[config.mk]
export PLATFORM = ihp-sg13g2
export DESIGN_NAME = addr_decode_ws
export DESIGN_NICKNAME = d
export VERILOG_FILES = /design/src/rtl/addr_decode_ws.sv
export SDC_FILE = /design/constraint.sdc
export NUM_CORES = 1
export LEC_CHECK = 0
export BUFFER_PORTS_ARGS = -buffer_cell sg13g2_buf_4
export CORE_MARGIN = 20
export CORE_UTILIZATION = 30
export CTS_CLUSTER_SIZE = 6
export DETAILED_ROUTE_END_ITERATION = 10
export PLACE_DENSITY = 0.46
export SLEW_MARGIN = 20
export SYNTH_ARGS = -nofsm -noshare
export SYNTH_HDL_FRONTEND = slang
export SYNTH_SLANG_ARGS = --single-unit
[constraint.sdc]
create_clock -name i_clk -period 2.15 [get_ports i_clk]
set_clock_uncertainty 0.2 [all_clocks]
set_input_delay 0.215 -clock i_clk [delete_from_list [all_inputs] [get_ports i_clk]]
set_output_delay 0.215 -clock i_clk [all_outputs]
set_load 0.01 [all_outputs]
[src/rtl/addr_decode_ws.sv]
// Registered 6502 address decoder: base/mask chip-select table with per-select RDY wait states.
// Optional write protection of selected chip selects is enabled by defining ADDR_DECODE_WP_EN.
module addr_decode_ws #(
    parameter int unsigned                    ADDR_W  = 4,
    parameter int unsigned                    NUM_CS  = 6,
    parameter int unsigned                    WAIT_W  = 3,
    parameter logic [NUM_CS*ADDR_W-1:0]       CS_BASE = {4'h8, 4'hC, 4'hE, 4'hF, 4'hD, 4'h0},
    parameter logic [NUM_CS*ADDR_W-1:0]       CS_MASK = {4'hC, 4'hF, 4'hF, 4'hF, 4'hF, 4'h8},
    parameter logic [NUM_CS*WAIT_W-1:0]       CS_WAIT = {3'd0, 3'd0, 3'd0, 3'd2, 3'd1, 3'd0}
`ifdef ADDR_DECODE_WP_EN
    ,
    parameter logic [NUM_CS-1:0]              CS_WP   = 6'b000100
`endif
) (
    input  logic              i_clk,
    input  logic              i_reset_n,
    input  logic              i_enable,
    input  logic [ADDR_W-1:0] i_addr,
    input  logic              i_rw,
    output logic [NUM_CS-1:0] o_cs,
    output logic              o_rdy,
    output logic              o_miss,
    output logic              o_wp_fault
);

    typedef enum logic [1:0] {StIdle, StWait, StHold} state_e;

    state_e              r_state, w_state_d;
    logic [NUM_CS-1:0]   r_cs, w_cs_d;
    logic [WAIT_W-1:0]   r_cnt, w_cnt_d;
    logic                r_rdy, w_rdy_d;
    logic                r_miss, w_miss_d;
    logic                r_armed, w_armed_d;
    logic                w_wp_d;

    logic [NUM_CS-1:0]   w_sel;
    logic [WAIT_W-1:0]   w_wait;
    logic                w_any;
    logic                w_wp_hit;
    logic                w_blocked;

    // Scan from the top so the lowest matching index is the one that survives.
    always_comb begin
        w_sel    = '0;
        w_wait   = '0;
        w_any    = 1'b0;
        w_wp_hit = 1'b0;
        for (int i = NUM_CS - 1; i >= 0; i--) begin
            if ((i_addr & CS_MASK[i*ADDR_W +: ADDR_W]) ==
                (CS_BASE[i*ADDR_W +: ADDR_W] & CS_MASK[i*ADDR_W +: ADDR_W])) begin
                w_sel    = '0;
                w_sel[i] = 1'b1;
                w_wait   = CS_WAIT[i*WAIT_W +: WAIT_W];
                w_any    = 1'b1;
`ifdef ADDR_DECODE_WP_EN
                w_wp_hit = CS_WP[i];
`endif
            end
        end
    end

    assign w_blocked = w_wp_hit & ~i_rw;

    always_comb begin
        w_state_d = r_state;
        w_cs_d    = r_cs;
        w_cnt_d   = r_cnt;
        w_rdy_d   = r_rdy;
        w_miss_d  = 1'b0;
        w_wp_d    = 1'b0;
        // A new bus cycle may only start after enable has been seen low.
        w_armed_d = r_armed | ~i_enable;
        unique case (r_state)
            StIdle: begin
                if (i_enable && r_armed) begin
                    w_armed_d = 1'b0;
                    if (!w_any) begin
                        w_miss_d = 1'b1;
                    end else if (w_blocked) begin
                        w_wp_d = 1'b1;
                    end else begin
                        w_cs_d  = w_sel;
                        w_cnt_d = w_wait;
                        if (w_wait != '0) begin
                            w_rdy_d   = 1'b0;
                            w_state_d = StWait;
                        end else begin
                            w_state_d = StHold;
                        end
                    end
                end
            end
            StWait: begin
                if (!i_enable) begin
                    w_cs_d    = '0;
                    w_rdy_d   = 1'b1;
                    w_cnt_d   = '0;
                    w_state_d = StIdle;
                end else if (r_cnt == WAIT_W'(1)) begin
                    w_rdy_d   = 1'b1;
                    w_cnt_d   = '0;
                    w_state_d = StHold;
                end else begin
                    w_cnt_d = r_cnt - WAIT_W'(1);
                end
            end
            StHold: begin
                if (!i_enable) begin
                    w_cs_d    = '0;
                    w_state_d = StIdle;
                end
            end
            default: begin
                w_cs_d    = '0;
                w_rdy_d   = 1'b1;
                w_cnt_d   = '0;
                w_state_d = StIdle;
            end
        endcase
    end

    always_ff @(posedge i_clk) begin
        if (!i_reset_n) begin
            r_state <= StIdle;
            r_cs    <= '0;
            r_cnt   <= '0;
            r_rdy   <= 1'b1;
            r_miss  <= 1'b0;
            r_armed <= 1'b1;
        end else begin
            r_state <= w_state_d;
            r_cs    <= w_cs_d;
            r_cnt   <= w_cnt_d;
            r_rdy   <= w_rdy_d;
            r_miss  <= w_miss_d;
            r_armed <= w_armed_d;
        end
    end

`ifdef ADDR_DECODE_WP_EN
    logic r_wp_fault;

    always_ff @(posedge i_clk) begin
        if (!i_reset_n) begin
            r_wp_fault <= 1'b0;
        end else begin
            r_wp_fault <= w_wp_d;
        end
    end

    assign o_wp_fault = r_wp_fault;
`else
    assign o_wp_fault = 1'b0 & w_wp_d;
`endif

    assign o_cs   = r_cs;
    assign o_rdy  = r_rdy;
    assign o_miss = r_miss;

endmodule

* Word-level counts from Yosys, hierarchy flattened *
Index checks and enable logic that the tools add are counted.

word-level totals
  register bits = 14
  latch bits = 0
  bits in writable memories = 0
  memory bits (read-only) = 0
  input bits = 8
  output and inout port bits = 9
  logic and storage cells = 74
  memories = 0

operators by class
  $add $sub $neg = 1
  multipliers = 0
  divide/modulo/power cells = 0
  order comparisons = 0
  eq/ne operators = 14
  shift operators = 0
  multiplexer cells = 40
  bitwise logic cells = 3
  reduce and logical (&&, ||, !) cells = 10

operators with widths
  operator                                                               number
  6-bit two-way mux                                                      9
  3-bit two-way mux                                                      6
  4-bit equality test, second input constant                             4
  1-bit two-way mux                                                      14
  2-bit two-way mux                                                      7
  6-bit one-hot mux with 2 select lines                                  1
  2-bit != test, second input constant                                   5
  3-bit one-hot mux with 3 select lines                                  1
  3-bit AND reduction                                                    3
  2-bit one-hot mux with 3 select lines                                  1
  5-bit AND reduction                                                    1
  2-bit equality test, second input constant                             2
  4-bit zero test                                                        1
  4-bit AND reduction                                                    1
  3-bit by 1-bit equality test with 1-bit output, second input constant  1
  3-bit != test, second input constant                                   1
  1-bit one-hot mux with 3 select lines                                  1
  3-bit nonzero test                                                     1
  3-bit by 1-bit subtractor with 3-bit output, second input constant     1
  2-bit by 1-bit equality test with 1-bit output, second input constant  1
  2-bit zero test                                                        1
  1-bit inverter                                                         2
  2-bit OR reduction                                                     1
  1-bit logical AND                                                      1
  1-bit OR                                                               1

* Longest topological paths before layout *
Gate-level depths: netlist of run 1.

  word-level depth = 10
  depth in mapped cells = 5
  mapped depth without buffers = 4

* Worst setup path before layout of run 1 *
Ideal clock, no wire load.

  path kind = in2reg
  start = input port i_enable
  end = register r_cs[3] (netlist: o_cs[3])
  setup time = 129 ps
  data arrival time = 758 ps
  required time = 1821 ps
  slack = 1063 ps
  stages on the path = 5
  path buffers = 1
  path through = and2_2 a221oi_1 buf_2 nand3_1 o21ai_1

between the ends
  cells in the longest elaborated chain, start to end = 3
  elaborated cells between the ends (all ways) = 4
  classes of those cells = eq/ne: 2; reduce/logical: 2

RTL lines
  element                                 line  source
  start: declaration                      17    input logic i_enable,
  1-bit logical AND                       75    if (i_enable && r_armed) begin
  2-bit != test (no source line)          n/a
  3-bit AND reduction (no source line) *  n/a
  end signal: assignment                  132   r_cs <= w_cs_d;
  end: declaration                        29    logic [NUM_CS-1:0] r_cs, w_cs_d;

Every way passes the cells marked *; elsewhere a longest branch is shown, timed or not.
A chain may end at the register's enable or synchronous reset.

* Worst setup path in the final report of run 1 *
Same ends and word-level chain as after synthesis.

==> summary.txt, run 1 <==
Run status
  – Outcome: finished clean

Global route
  – Largest net degree at the start of global routing: 9
  – Antenna violations before repair: 0
  – GRT overflow: 0
  – First-pass GRT wire length: 3770 um
  – Vias in the first global route: about 640
  – Total track usage: under 10%

Detailed routing
  – DR vias/cell: 5.24
  – DR WL Metal4: between 20 and 30 um
  – DR vias: between 600 and 700
  – Detailed Routing Iterations Pass 1: 4
  – Wl on Metal2: around 1100 um
  – Drt drc: 0
  – Metal3 wire length: approximately 1100 um
  – DRT Wirelength: roughly 2300 um
  – WL/cell: approximately 20 um
  – DR top layer: Metal4
  – Iter 0 DRT Violations: 42
  – ANT nets after route: 0

Clock network
  – CTS Buf Count: 3
  – CTS tree: built
  – Total clock sinks: 13
  – CTS max path bufs: 2
  – H-Tree Depth: 1
  – Insertion delay to the later sink of the worst-skew pair: between 0.15 and 0.2 ns
  – Clock-pin slew on the worst setup and hold paths: 0.07 ns
  – CTS resizes: 0
  – CTS root buf: buf_2

Placement
  – HPWL after DPL: 1870 um
  – Placed Area: around 0.0016 mm2
  – PortBufs: 13
  – Gpl congestion: approximately 0.49

Timing
  – Final period util: ~72%
  – RSZ-0062 raised after global routing: false
  – Slew @ Worst Pin: between 0.2 and 0.3 ns
  – Pins Over Slew Limit: 0
  – Max Clock Freq: 647 MHz
  – Fin Setup TNS: 0 ns
  – Relative slew slack: 88.2%
  – Final Hold Violating Endpoints: 0
  – Hold_ws: about 0.027 ns
  – Final setup fails: 0
  – Max-fanout violation count: 0
  – Min Tclk post-route: 1.55 ns

Logic synthesis
  – Syn. warnings: 1
  – Ranking of synthesized cells by area: dfrbpq_1 (49%), o21ai_1 (6.2%), nor2_1 (6.1%)
  – Post-Synthesis Cell Area: 0.00131 mm2
  – Area leader, netlist: dfrbpq_1
  – Avg Cell Area, Syn: about 15 um2
  – Seq cells post-synth: 13
  – Gate Count Post-Synth: 88
  – Distinct cells, synth: 26
  – Top-area cell type share of the netlist area: between 40% and 50%
  – Sequential fraction of the synthesis area: 48.6%

Cells and area
  – Area added between synthesis and finish: 25.1%
  – ANT cells: 0
  – Share of layout cells above drive strength 1: around 16%
  – Design area: around 0.0016 mm2
  – Nets: approximately 130

Worst setup path
  – Critical Path Fanout Max: 7
  – Critical Path RT: 2.00 ns
  – Critical path endpoint category: flop
  – Critical path type: in2reg
  – Crit path DAT: between 1 and 1.5 ns
  – Worst Setup Start Kind: input port

Floorplanning
  – Row cnt: 16
  – Tap Count: 0
  – # IOs: 17
  – Starting Density: between 30% and 40%
  – Die Y: about 110 um
  – Die X: approximately 110 um
  – Core box area: ~0.0040 mm2
  – Full die area: between 0.01 and 0.015 mm2

Power
  – Leakage: approximately 150 nW
  – Maximum vdd drop: roughly 2.3 mV
  – PD cells: around 290 mW/mm2

Min path
  – Hold Path Class: in2reg

Flow run
  – MaxCap Viol Count: 0
metrics by stage:
stage | worst slack [ns] | util (%) | power, mW | instances
after global placement | 0.743 | 39.6 | 0.407 | 112
after detailed placement | 0.768 | 39.6 | 0.407 | 112
final | 0.604 | 41.2 | 0.483 | 118
after floorplan | 1.06 | - | 0.385 | 101
after global routing | 0.473 | 41.2 | 0.504 | 118
after CTS | 0.582 | 40.8 | 0.486 | 117
state kept, by name (all words and copies together), names as in the netlist:
register / count
r_state: 2
o_cs: 6
o_rdy: 1
r_cnt: 3
r_armed: 1
logic make-up after synthesis:
kind of cell / share of synthesized area [%]
other: 1.11
buffers and inverters: 6.51
AND/OR/NAND/NOR: 26.9
AO/OA/AOI/OAI: 15.8
XOR/XNOR: 1.11
flip-flops: 48.6
cell type report:
type | count | area [um2]
clock inverters | 1 | 5.44
flip-flops and latches | 13 | 637
repair buffers | 18 | 243
clock buffers | 3 | 27.2
multi-input cells | 60 | 573
fillers | 268 | 2340
inverters | 8 | 43.5
tie cells | 15 | 109
layer usage:
| metal | GRT usage (%) | up-vias |
|---|---|---|
| Metal2 | 7.20 | 262 |
| Metal5 | 0 | - |
| Metal3 | 5.43 | 4 |
| Metal1 | - | 352 |
| Metal4 | 0 | 0 |
Yosys cell counts:
master,n
a21o_1,1
a21oi_1,8
a221oi_1,2
a22oi_1,1
and2_1,1
and2_2,1
buf_1,2
buf_2,3
dfrbpq_1,13
inv_1,8
nand2_1,6
nand2b_1,3
nand3_1,4
nand3b_1,1
nand4_1,3
nor2_1,11
nor2b_1,2
nor3_2,1
nor4_1,2
nor4_2,1
o21ai_1,9
or2_1,1
or3_1,1
tiehi,1
tielo,1
xor2_1,1
worst paths after layout:
check	startpoint	endpoint	slack [ns]	cells past startpoint
max	i_enable	o_cs[3]	0.60	7
min	i_addr[3]	o_cs[5]	0.03	3
max reg2reg	r_state[0]	o_cs[3]	0.85	5
min reg2reg	o_cs[5]	o_cs[5]	0.10	2
timing repair:
item	in CTS	in global routing
endpoints found under the hold margin	1	2
setup buffers	0	0
hold buffers	1	1
endpoints found under the setup margin	0	0
worst max-delay path, cell delays in order:
cell	delay [ns]
dlygate4sd3_1	0.36
buf_4	0.09
and2_2	0.10
a221oi_1	0.29
buf_1	0.19
nand3_1	0.10
o21ai_1	0.05
power by group:
group	switching (mW)	internal, mW	total [mW]
clock network	0.0516	0.0296	0.0813
registers	0.00535	0.333	0.338
logic	0.0346	0.0290	0.0636
total	0.0915	0.391	0.483
cells in the final DEF, fill, tap and decap left out:
cell type	instances
nand4_1	3
buf_4	13
tielo	2
nor2_1	11
nand3_1	4
nor3_2	1
a21oi_1	8
and2_1	1
or2_1	1
nor2b_1	2
a221oi_1	2
inv_1	9
nand3b_1	1
dlygate4sd3_1	2
o21ai_1	9
buf_2	3
or3_1	1
nand2b_1	3
tiehi	13
a21o_1	1
a22oi_1	1
dfrbpq_1	13
nor4_1	2
nor4_2	1
and2_2	1
xor2_1	1
nand2_1	6
buf_1	3
Note: power is estimated with default switching activity, not from simulation.
==> run 2: changes to the inputs <==
--- a/config.mk
+++ b/config.mk
@@ -10,7 +10,7 @@
 export CORE_UTILIZATION = 30
 export CTS_CLUSTER_SIZE = 6
 export DETAILED_ROUTE_END_ITERATION = 10
-export PLACE_DENSITY = 0.46
+export PLACE_DENSITY = 0.48
 export SLEW_MARGIN = 20
 export SYNTH_ARGS = -nofsm -noshare
 export SYNTH_HDL_FRONTEND = slang
==> constraint.sdc (replaced) <==
create_clock -name i_clk -period 1.35 [get_ports i_clk]
set_clock_uncertainty 0.2 [all_clocks]
set_input_delay 0.135 -clock i_clk [delete_from_list [all_inputs] [get_ports i_clk]]
set_output_delay 0.135 -clock i_clk [all_outputs]
set_load 0.01 [all_outputs]
==> run 2 against run 1 <==
  * Power is 62% higher
  * Hold slack worse by 0.0097 ns
  * Sequential power is 59% higher
  * Routed wire length is 4.5% higher
  * Register-to-register slack worse by 0.77 ns
  * Via count is 8.3% higher
  * Critical path depth is 3 lower
  * First-iteration DRC count is 9.5% lower
  * Highest routed layer unchanged
  * Count of clock-buffer cells in the layout stayed put
  * Sequential cell count stayed put
  * Critical path type is now reg2reg
==> summary.txt, run 2 (synthesis gave the netlist of run 1 again) <==
Run status
  – Outcome: finished clean (unchanged)

Cells and area
  – Nets: 135 (was 127)
  – Fin cells: 126 (was 118)
  – Commonest cells after routing, fill and taps aside: buf_4 (13), dfrbpq_1 (13), tiehi (13), nor2_1 (11) (unchanged)
  – ANT cells: 0 (unchanged)
  – Share of layout cells above drive strength 1: 15.9% (was 16.1%)
  – Design area: 0.00174 mm2 (was 0.00164 mm2)
  – Max reg flops: 6 (unchanged)
  – Final core occ: 43.8% (was 41.2%)
  – Layout fillers: 251 (was 268)
  – Area added between synthesis and finish: 33.1% (was 25.1%)

Worst setup path
  – RR Startpoint: r_state[0] (unchanged)
  – Critical-path cell list: or2_1, nand2_1, nand3_1, dlygate4sd3_1 (was dlygate4sd3_1, buf_4, and2_2, a221oi_1, buf_1, nand3_1, o21ai_1)
  – Critical path endpoint category: flop (unchanged)
  – Critical path type: reg2reg (was in2reg)
  – Critical Path Fanout Max: 8 (was 7)
  – Worst setup path endpoint: r_armed (was o_cs[3])
  – CP startpoint: r_state[0] (was i_enable)
  – Critical Path Slowest Stage Cell: dlygate4sd3_1 (unchanged)
  – Worst Setup Start Kind: flop (was input port)
  – Largest stage delay, worst path: 0.38 ns (was 0.36 ns)
  – CP Depth: 4 (was 7)
  – R2r worst-path depth: 4 (was 5)
  – Reg-to-Reg End: r_armed (was o_cs[3])
  – Reg2reg setup slack: 0.08 ns (was 0.85 ns)
  – Delay-heaviest family, CP: buffers and inverters (unchanged)
  – Crit path buffers/inverters: 1 (was 3)
  – Crit path DAT: 1.15 ns (was 1.39 ns)
  – Critical Path RT: 1.22 ns (was 2.00 ns)

Power
  – Clk network pwr share: 16.5% (was 16.8%)
  – Leakage: 148 nW (was 150 nW)
  – Final Power: 0.784 mW (was 0.483 mW)
  – Switch share: 19.0% (about the same)
  – Internal power: 0.635 mW (was 0.391 mW)
  – Part of the power in registers: 68.7% (was 70.0%)
  – NetSw: 0.149 mW (was 0.0915 mW)
  – Combinational power share: 14.8% (was 13.2%)
  – Maximum vdd drop: 5.84 mV (was 2.32 mV)
  – PD cells: 450 mW/mm2 (was 295 mW/mm2)

Timing
  – Pins Over Slew Limit: 0 (unchanged)
  – Hold_ws: 0.0169 ns (was 0.0266 ns)
  – Final worst slack: 0.0772 ns (was 0.604 ns)
  – Max Clock Freq: slightly below 800 MHz
  – RSZ-0062 raised after global routing: false (unchanged)
  – Relative slew slack: 90.3% (was 88.2%)
  – Final setup fails: 0 (unchanged)
  – Fin Setup TNS: 0 ns (unchanged)
  – Min Tclk post-route: approximately 1.3 ns
  – Final period util: a little over nine tenths
  – Final Hold Violating Endpoints: 0 (unchanged)
  – Max-fanout violation count: 0 (unchanged)
  – Slew @ Worst Pin: 0.244 ns (was 0.296 ns)

Floorplanning
  – Full die area: 0.0113 mm2 (unchanged)
  – Core box area: 0.00398 mm2 (unchanged)
  – # IOs: 17 (unchanged)
  – Die X: 106 um (unchanged)
  – Tap Count: 0 (unchanged)
  – Die Y: 106 um (unchanged)
  – Row cnt: 16 (unchanged)
  – Starting Density: 32.9% (unchanged)

Min path
  – Hold Path Class: in2reg (unchanged)

Clock network
  – CTS tree: built (unchanged)
  – Clock-pin slew on the worst setup and hold paths: 0.08 ns (was 0.07 ns)
  – CTS Buf Count: 3 (unchanged)
  – Insertion delay to the later sink of the worst-skew pair: 0.18 ns (about the same)
  – CTS max path bufs: 2 (unchanged)
  – H-Tree Depth: 1 (unchanged)
  – Total clock sinks: 13 (unchanged)
  – CTS root buf: buf_2 (unchanged)

Placement
  – Placed Area: 0.00159 mm2 (was 0.00157 mm2)
  – Placement Setup Slack: 0.122 ns (was 0.768 ns)
  – PortBufs: 13 (unchanged)
  – Gpl congestion: 0.484 (was 0.488)
  – HPWL after DPL: 1870 um (about the same)
  – Placed cells: 114 (was 112)

Global route
  – Largest net degree at the start of global routing: 9 (unchanged)
  – Total track usage: 3.33% (was 3.11%)
  – Antenna violations before repair: 0 (unchanged)
  – Vias in the first global route: 680 (was 641)
  – GRT overflow: 0 (unchanged)
  – First-pass GRT wire length: 4050 um (was 3770 um)

Detailed routing
  – DRT Wirelength: 2410 um (was 2310 um)
  – DR vias: 669 (was 618)
  – WL/cell: 19.1 um (was 19.5 um)
  – Iter 0 DRT Violations: 38 (was 42)
  – DR vias/cell: 5.31 (was 5.24)
  – Drt drc: 0 (unchanged)
  – Detailed Routing Iterations Pass 1: 4 (unchanged)
  – ANT nets after route: 0 (unchanged)

Flow run
  – MaxCap Viol Count: 0 (unchanged)
## run 2: cell types whose count changed in the layout (fill, tap and decap cells not counted), sizes merged
cell	before	now
buf	19	22
dlygate4sd3	2	7
## run 2: timing repair
item | in CTS | in global routing
endpoints found under the setup margin | 0 | 2
setup buffers | 0 | 1
gates resized for setup | 0 | 0
hold buffers | 7 | 0
hold endpoints to repair | 8 | 0
## run 2: how the worst min path moves through the flow
stage	endpoint	cells past startpoint	start	slack, ns
finish	r_state[0]	4	i_enable	0.02
CTS	o_cs[0]	5	i_enable	0.005
floorplan	r_armed	1	i_enable	0.02
global route	r_state[0]	4	i_enable	0.02
global placement	o_cs[4]	2	o_cs[4]	0.08
detailed placement	o_cs[4]	2	o_cs[4]	0.08
## run 2: final cells by class
| type | instances | area [um2] | share of cell area [%] |
|---|---|---|---|
| multi-input cells | 60 | 573 | 32.9 |
| tie cells | 15 | 109 | 6.24 |
| flip-flops and latches | 13 | 637 | 36.5 |
| inverters | 8 | 43.5 | 2.50 |
| repair buffers | 26 | 348 | 20.0 |
| clock inverters | 1 | 5.44 | 0.312 |
| clock buffers | 3 | 27.2 | 1.56 |
## run 2: power by group through the flow
stage | registers, mW | logic, mW | clock network (mW)
after CTS | 0.538 | 0.114 | 0.138
after detailed placement | 0.550 | 0.101 | 0
after floorplan | 0.550 | 0.0643 | 0
after global placement | 0.550 | 0.101 | 0
after global routing | 0.538 | 0.130 | 0.150
final | 0.539 | 0.116 | 0.129
## run 2: metal layers
metal	vias to the layer above	global-route usage [%]	wire length (um)
Metal5	-	0	0
Metal4	0	0	42
Metal3	6	5.43	1170
Metal2	292	8.26	1190
Metal1	371	-	-
## run 2: worst min-delay path, delay by kind of cell
family | cells | cell delay, ns
compound gates | 1 | 0.09
simple gates | 2 | 0.06
buf+inv | 1 | 0.08
==> run 3: changes to the inputs <==
--- a/config.mk
+++ b/config.mk
@@ -5,12 +5,13 @@
 export SDC_FILE = /design/constraint.sdc
 export NUM_CORES = 1
 export LEC_CHECK = 0
+export ABC_AREA = 1
 export BUFFER_PORTS_ARGS = -buffer_cell sg13g2_buf_4
 export CORE_MARGIN = 20
 export CORE_UTILIZATION = 30
 export CTS_CLUSTER_SIZE = 6
 export DETAILED_ROUTE_END_ITERATION = 10
-export PLACE_DENSITY = 0.48
+export PLACE_DENSITY = 0.63
 export SLEW_MARGIN = 20
 export SYNTH_ARGS = -nofsm -noshare
 export SYNTH_HDL_FRONTEND = slang
==> run 3 against run 2 <==
  * Utilization decreased by 2.7 points
  * Register-to-register slack improved by 0.13 ns
  * Non-clock buffer count decreased by 2
  * Count of clock-buffer cells in the layout unchanged
  * Critical endpoint is now o_cs[2]
  * Sequential power increased by 6.7%
  * Synthesized area increased by 2.9%
  * Routed wire length decreased by 4.4%
==> summary.txt, run 3 <==
Timing
  – Final period util: 93.8% (was 94.3%)
  – Slew @ Worst Pin: 0.174 ns (was 0.244 ns)
  – RSZ-0062 raised after global routing: false (unchanged)
  – Fin Setup TNS: 0 ns (unchanged)
  – Max Clock Freq: 790 MHz (was 786 MHz)
  – Relative slew slack: 93.1% (was 90.3%)
  – Final worst slack: 0.0834 ns (was 0.0772 ns)
  – Hold_ws: 0.0161 ns (was 0.0169 ns)
  – Pins Over Slew Limit: 0 (unchanged)
  – Final setup fails: 0 (unchanged)
  – Min Tclk post-route: 1.27 ns (about the same)
  – Final Hold Violating Endpoints: 0 (unchanged)
  – Max-fanout violation count: 0 (unchanged)

Placement
  – Placed cells: 129 (was 114)
  – Placed Area: 0.00164 mm2 (was 0.00159 mm2)
  – PortBufs: 13 (unchanged)
  – Placement Setup Slack: 0.216 ns (was 0.122 ns)
  – Gpl congestion: 0.475 (was 0.484)
  – HPWL after DPL: 1910 um (was 1870 um)

Power
  – Part of the power in registers: 65.6% (was 68.7%)
  – Switch share: 21.0% (was 19.0%)
  – Maximum vdd drop: 2.91 mV (was 5.84 mV)
  – PD cells: 497 mW/mm2 (was 450 mW/mm2)
  – Internal power: 0.692 mW (was 0.635 mW)
  – Final Power: 0.876 mW (was 0.784 mW)
  – NetSw: 0.184 mW (was 0.149 mW)
  – Combinational power share: 19.8% (was 14.8%)
  – Clk network pwr share: 14.5% (was 16.5%)
  – Leakage: 165 nW (was 148 nW)

Logic synthesis
  – Sequential fraction of the synthesis area: 47.2% (was 48.6%)
  – Post-Synthesis Cell Area: 0.00135 mm2 (was 0.00131 mm2)
  – Syn. warnings: 1 (unchanged)
  – Area leader, netlist: dfrbpq_1 (unchanged)
  – Seq cells post-synth: 13 (unchanged)
  – Distinct cells, synth: 17 (was 26)
  – Main combinational cell family by area after synthesis: simple AND/OR/NAND/NOR gates (unchanged)
  – XOR/XNOR Fraction of Synth Area: 0% (was 1.11%)
  – Main synth FF type: dfrbpq_1 (unchanged)
  – Complex-gate fraction of the synthesized area: 9.42% (was 15.8%)
  – Avg Cell Area, Syn: 13.2 um2 (was 14.9 um2)
  – Commonest cells in the netlist: nand2_1 (23), inv_1 (15), dfrbpq_1 (13), a21oi_1 (10) (was dfrbpq_1 (13), nor2_1 (11), o21ai_1 (9), a21oi_1 (8), inv_1 (8))
  – Ranking of synthesized cells by area: dfrbpq_1 (47%), nand2_1 (12%), a21oi_1 (6.7%) (was dfrbpq_1 (49%), o21ai_1 (6.2%), nor2_1 (6.1%))
  – Post-synthesis mux area share: 0% (unchanged)
  – Most numerous cell in the Yosys netlist: nand2_1 (was dfrbpq_1)
  – Top-area cell type share of the netlist area: 47.2% (was 48.6%)
  – Gate Count Post-Synth: 102 (was 88)
  – Simple-gate share of the synthesized area: 34.6% (was 26.9%)

Worst setup path
  – Critical Path RT: 1.21 ns (was 1.22 ns)
  – Critical Path Fanout Max: 6 (was 8)
  – Worst Setup Start Kind: input port (was flop)
  – Critical-path cell list: dlygate4sd3_1, buf_4, inv_1, nand2_1, nand3_1, nand2_2, buf_2, buf_1, nor2b_1, nor2_1 (was or2_1, nand2_1, nand3_1, dlygate4sd3_1)
  – Crit path DAT: 1.12 ns (was 1.15 ns)
  – Delay-heaviest family, CP: buffers and inverters (unchanged)
  – Crit path buffers/inverters: 5 (was 1)
  – Critical path endpoint category: flop (unchanged)
  – Largest stage delay, worst path: 0.35 ns (was 0.38 ns)
  – Critical Path Slowest Stage Cell: dlygate4sd3_1 (unchanged)
  – Reg2reg setup slack: 0.21 ns (was 0.08 ns)
  – Critical path type: in2reg (was reg2reg)

Global route
  – GR Util Metal4: 0% (unchanged)
  – Total track usage: 3.22% (was 3.33%)
  – Largest net degree at the start of global routing: 9 (unchanged)
  – First-pass GRT wire length: 4010 um (was 4050 um)
  – Antenna violations before repair: 0 (unchanged)
  – Metal2 Resource Use GR: 7.70% (was 8.26%)
  – Layer with the highest usage: Metal2 (unchanged)
  – Metal3 Resource Use GR: 5.45% (was 5.43%)
  – GRT overflow: 0 (unchanged)
  – Vias in the first global route: 688 (was 680)

Min path
  – Hold Path Class: in2reg (unchanged)

Floorplanning
  – Die X: 107 um (was 106 um)
  – Die Y: 107 um (was 106 um)
  – Core box area: 0.00429 mm2 (was 0.00398 mm2)
  – Tap Count: 0 (unchanged)
  – # IOs: 17 (unchanged)
  – Row cnt: 17 (was 16)
  – Full die area: 0.0115 mm2 (was 0.0113 mm2)
  – Starting Density: 31.4% (was 32.9%)

Cells and area
  – Max reg flops: 6 (unchanged)
  – Design area: 0.00176 mm2 (was 0.00174 mm2)
  – Area added between synthesis and finish: 30.8% (was 33.1%)
  – Share of layout cells above drive strength 1: 15.7% (was 15.9%)
  – Final core occ: 41.1% (was 43.8%)
  – ANT cells: 0 (unchanged)
  – Nets: 149 (was 135)
  – Commonest cells after routing, fill and taps aside: nand2_1 (23), inv_1 (16), buf_4 (13), dfrbpq_1 (13), tiehi (13) (was buf_4 (13), dfrbpq_1 (13), tiehi (13), nor2_1 (11))
  – Commonest non-fill, non-tap cell in the layout: nand2_1
  – Fin cells: 140 (was 126)

Detailed routing
  – WL/cell: 16.4 um (was 19.1 um)
  – DRT Wirelength: 2300 um (was 2410 um)
  – Iter 0 DRT Violations: 28 (was 38)
  – Detailed Routing Iterations Pass 1: 4 (unchanged)
  – Drt drc: 0 (unchanged)
  – ANT nets after route: 0 (unchanged)
  – DR vias/cell: 4.74 (was 5.31)
  – DR vias: 664 (was 669)

Clock network
  – CTS Buf Count: 3 (unchanged)
  – CTS root buf: buf_2 (unchanged)
  – CTS tree: built (unchanged)
  – Clock-pin slew on the worst setup and hold paths: 0.07 ns (was 0.08 ns)
  – H-Tree Depth: 1 (unchanged)
  – CTS max path bufs: 2 (unchanged)
  – Insertion delay to the later sink of the worst-skew pair: 0.17 ns (was 0.18 ns)
  – Total clock sinks: 13 (unchanged)

Run status
  – Outcome: finished clean (unchanged)

Flow run
  – MaxCap Viol Count: 0 (unchanged)
run 3: cell count changes after synthesis, moves of 3 or more:
cell	delta
nand3_1	+5
buf_2	-3
nor2b_1	+3
inv_1	+7
nand2_1	+17
o21ai_1	-5
nand4_1	-3
run 3: worst min-delay path: cells and delay by family:
| family | cells | cell delay [ns] |
|---|---|---|
| compound gates | 1 | 0.08 |
| simple gates | 2 | 0.09 |
| buf+inv | 1 | 0.07 |
run 3: layout make-up:
type,count,area (um2)
tie,15,109
timing repair buffer,24,307
clock inverter,1,5.44
clock buffer,3,27.2
multi-input combinational,69,597
fill,275,2520
sequential,13,637
inverter,15,81.6
run 3: what timing repair did:
action,in CTS,in global routing
endpoints found under the hold margin,9,0
endpoints found under the setup margin,0,3
hold buffers,4,0
setup buffers,0,3
resized for setup,0,1
run 3: final timing paths:
kind | startpoint | endpoint | cells past startpoint
setup / recovery | i_enable | o_cs[2] | 10
hold / removal | i_addr[0] | o_cs[3] | 4
setup reg to reg | r_state[1] | o_cs[4] | 5
hold reg to reg | o_rdy | o_rdy | 2
run 3: per-layer routing:
layer / routed length, um / up-vias
Metal4: 47 / 0
Metal3: 1060 / 8
Metal5: 0 / -
Metal1: - / 390
Metal2: 1190 / 266
run 3: cells by family after synthesis:
group                  Yosys count
and+or+nand+nor                 55
buffers and inverters           18
AOI/OAI and AO/OA               14
DFF                             13
other                            2
run 3: power groups by stage:
stage               registers [mW]  clock network [mW]  logic, mW
floorplan                    0.587                   0     0.0931
global placement             0.585                   0      0.159
finish                       0.575               0.127      0.174
CTS                          0.574               0.136      0.168
detailed placement           0.586                   0      0.159
global route                 0.576               0.152      0.200
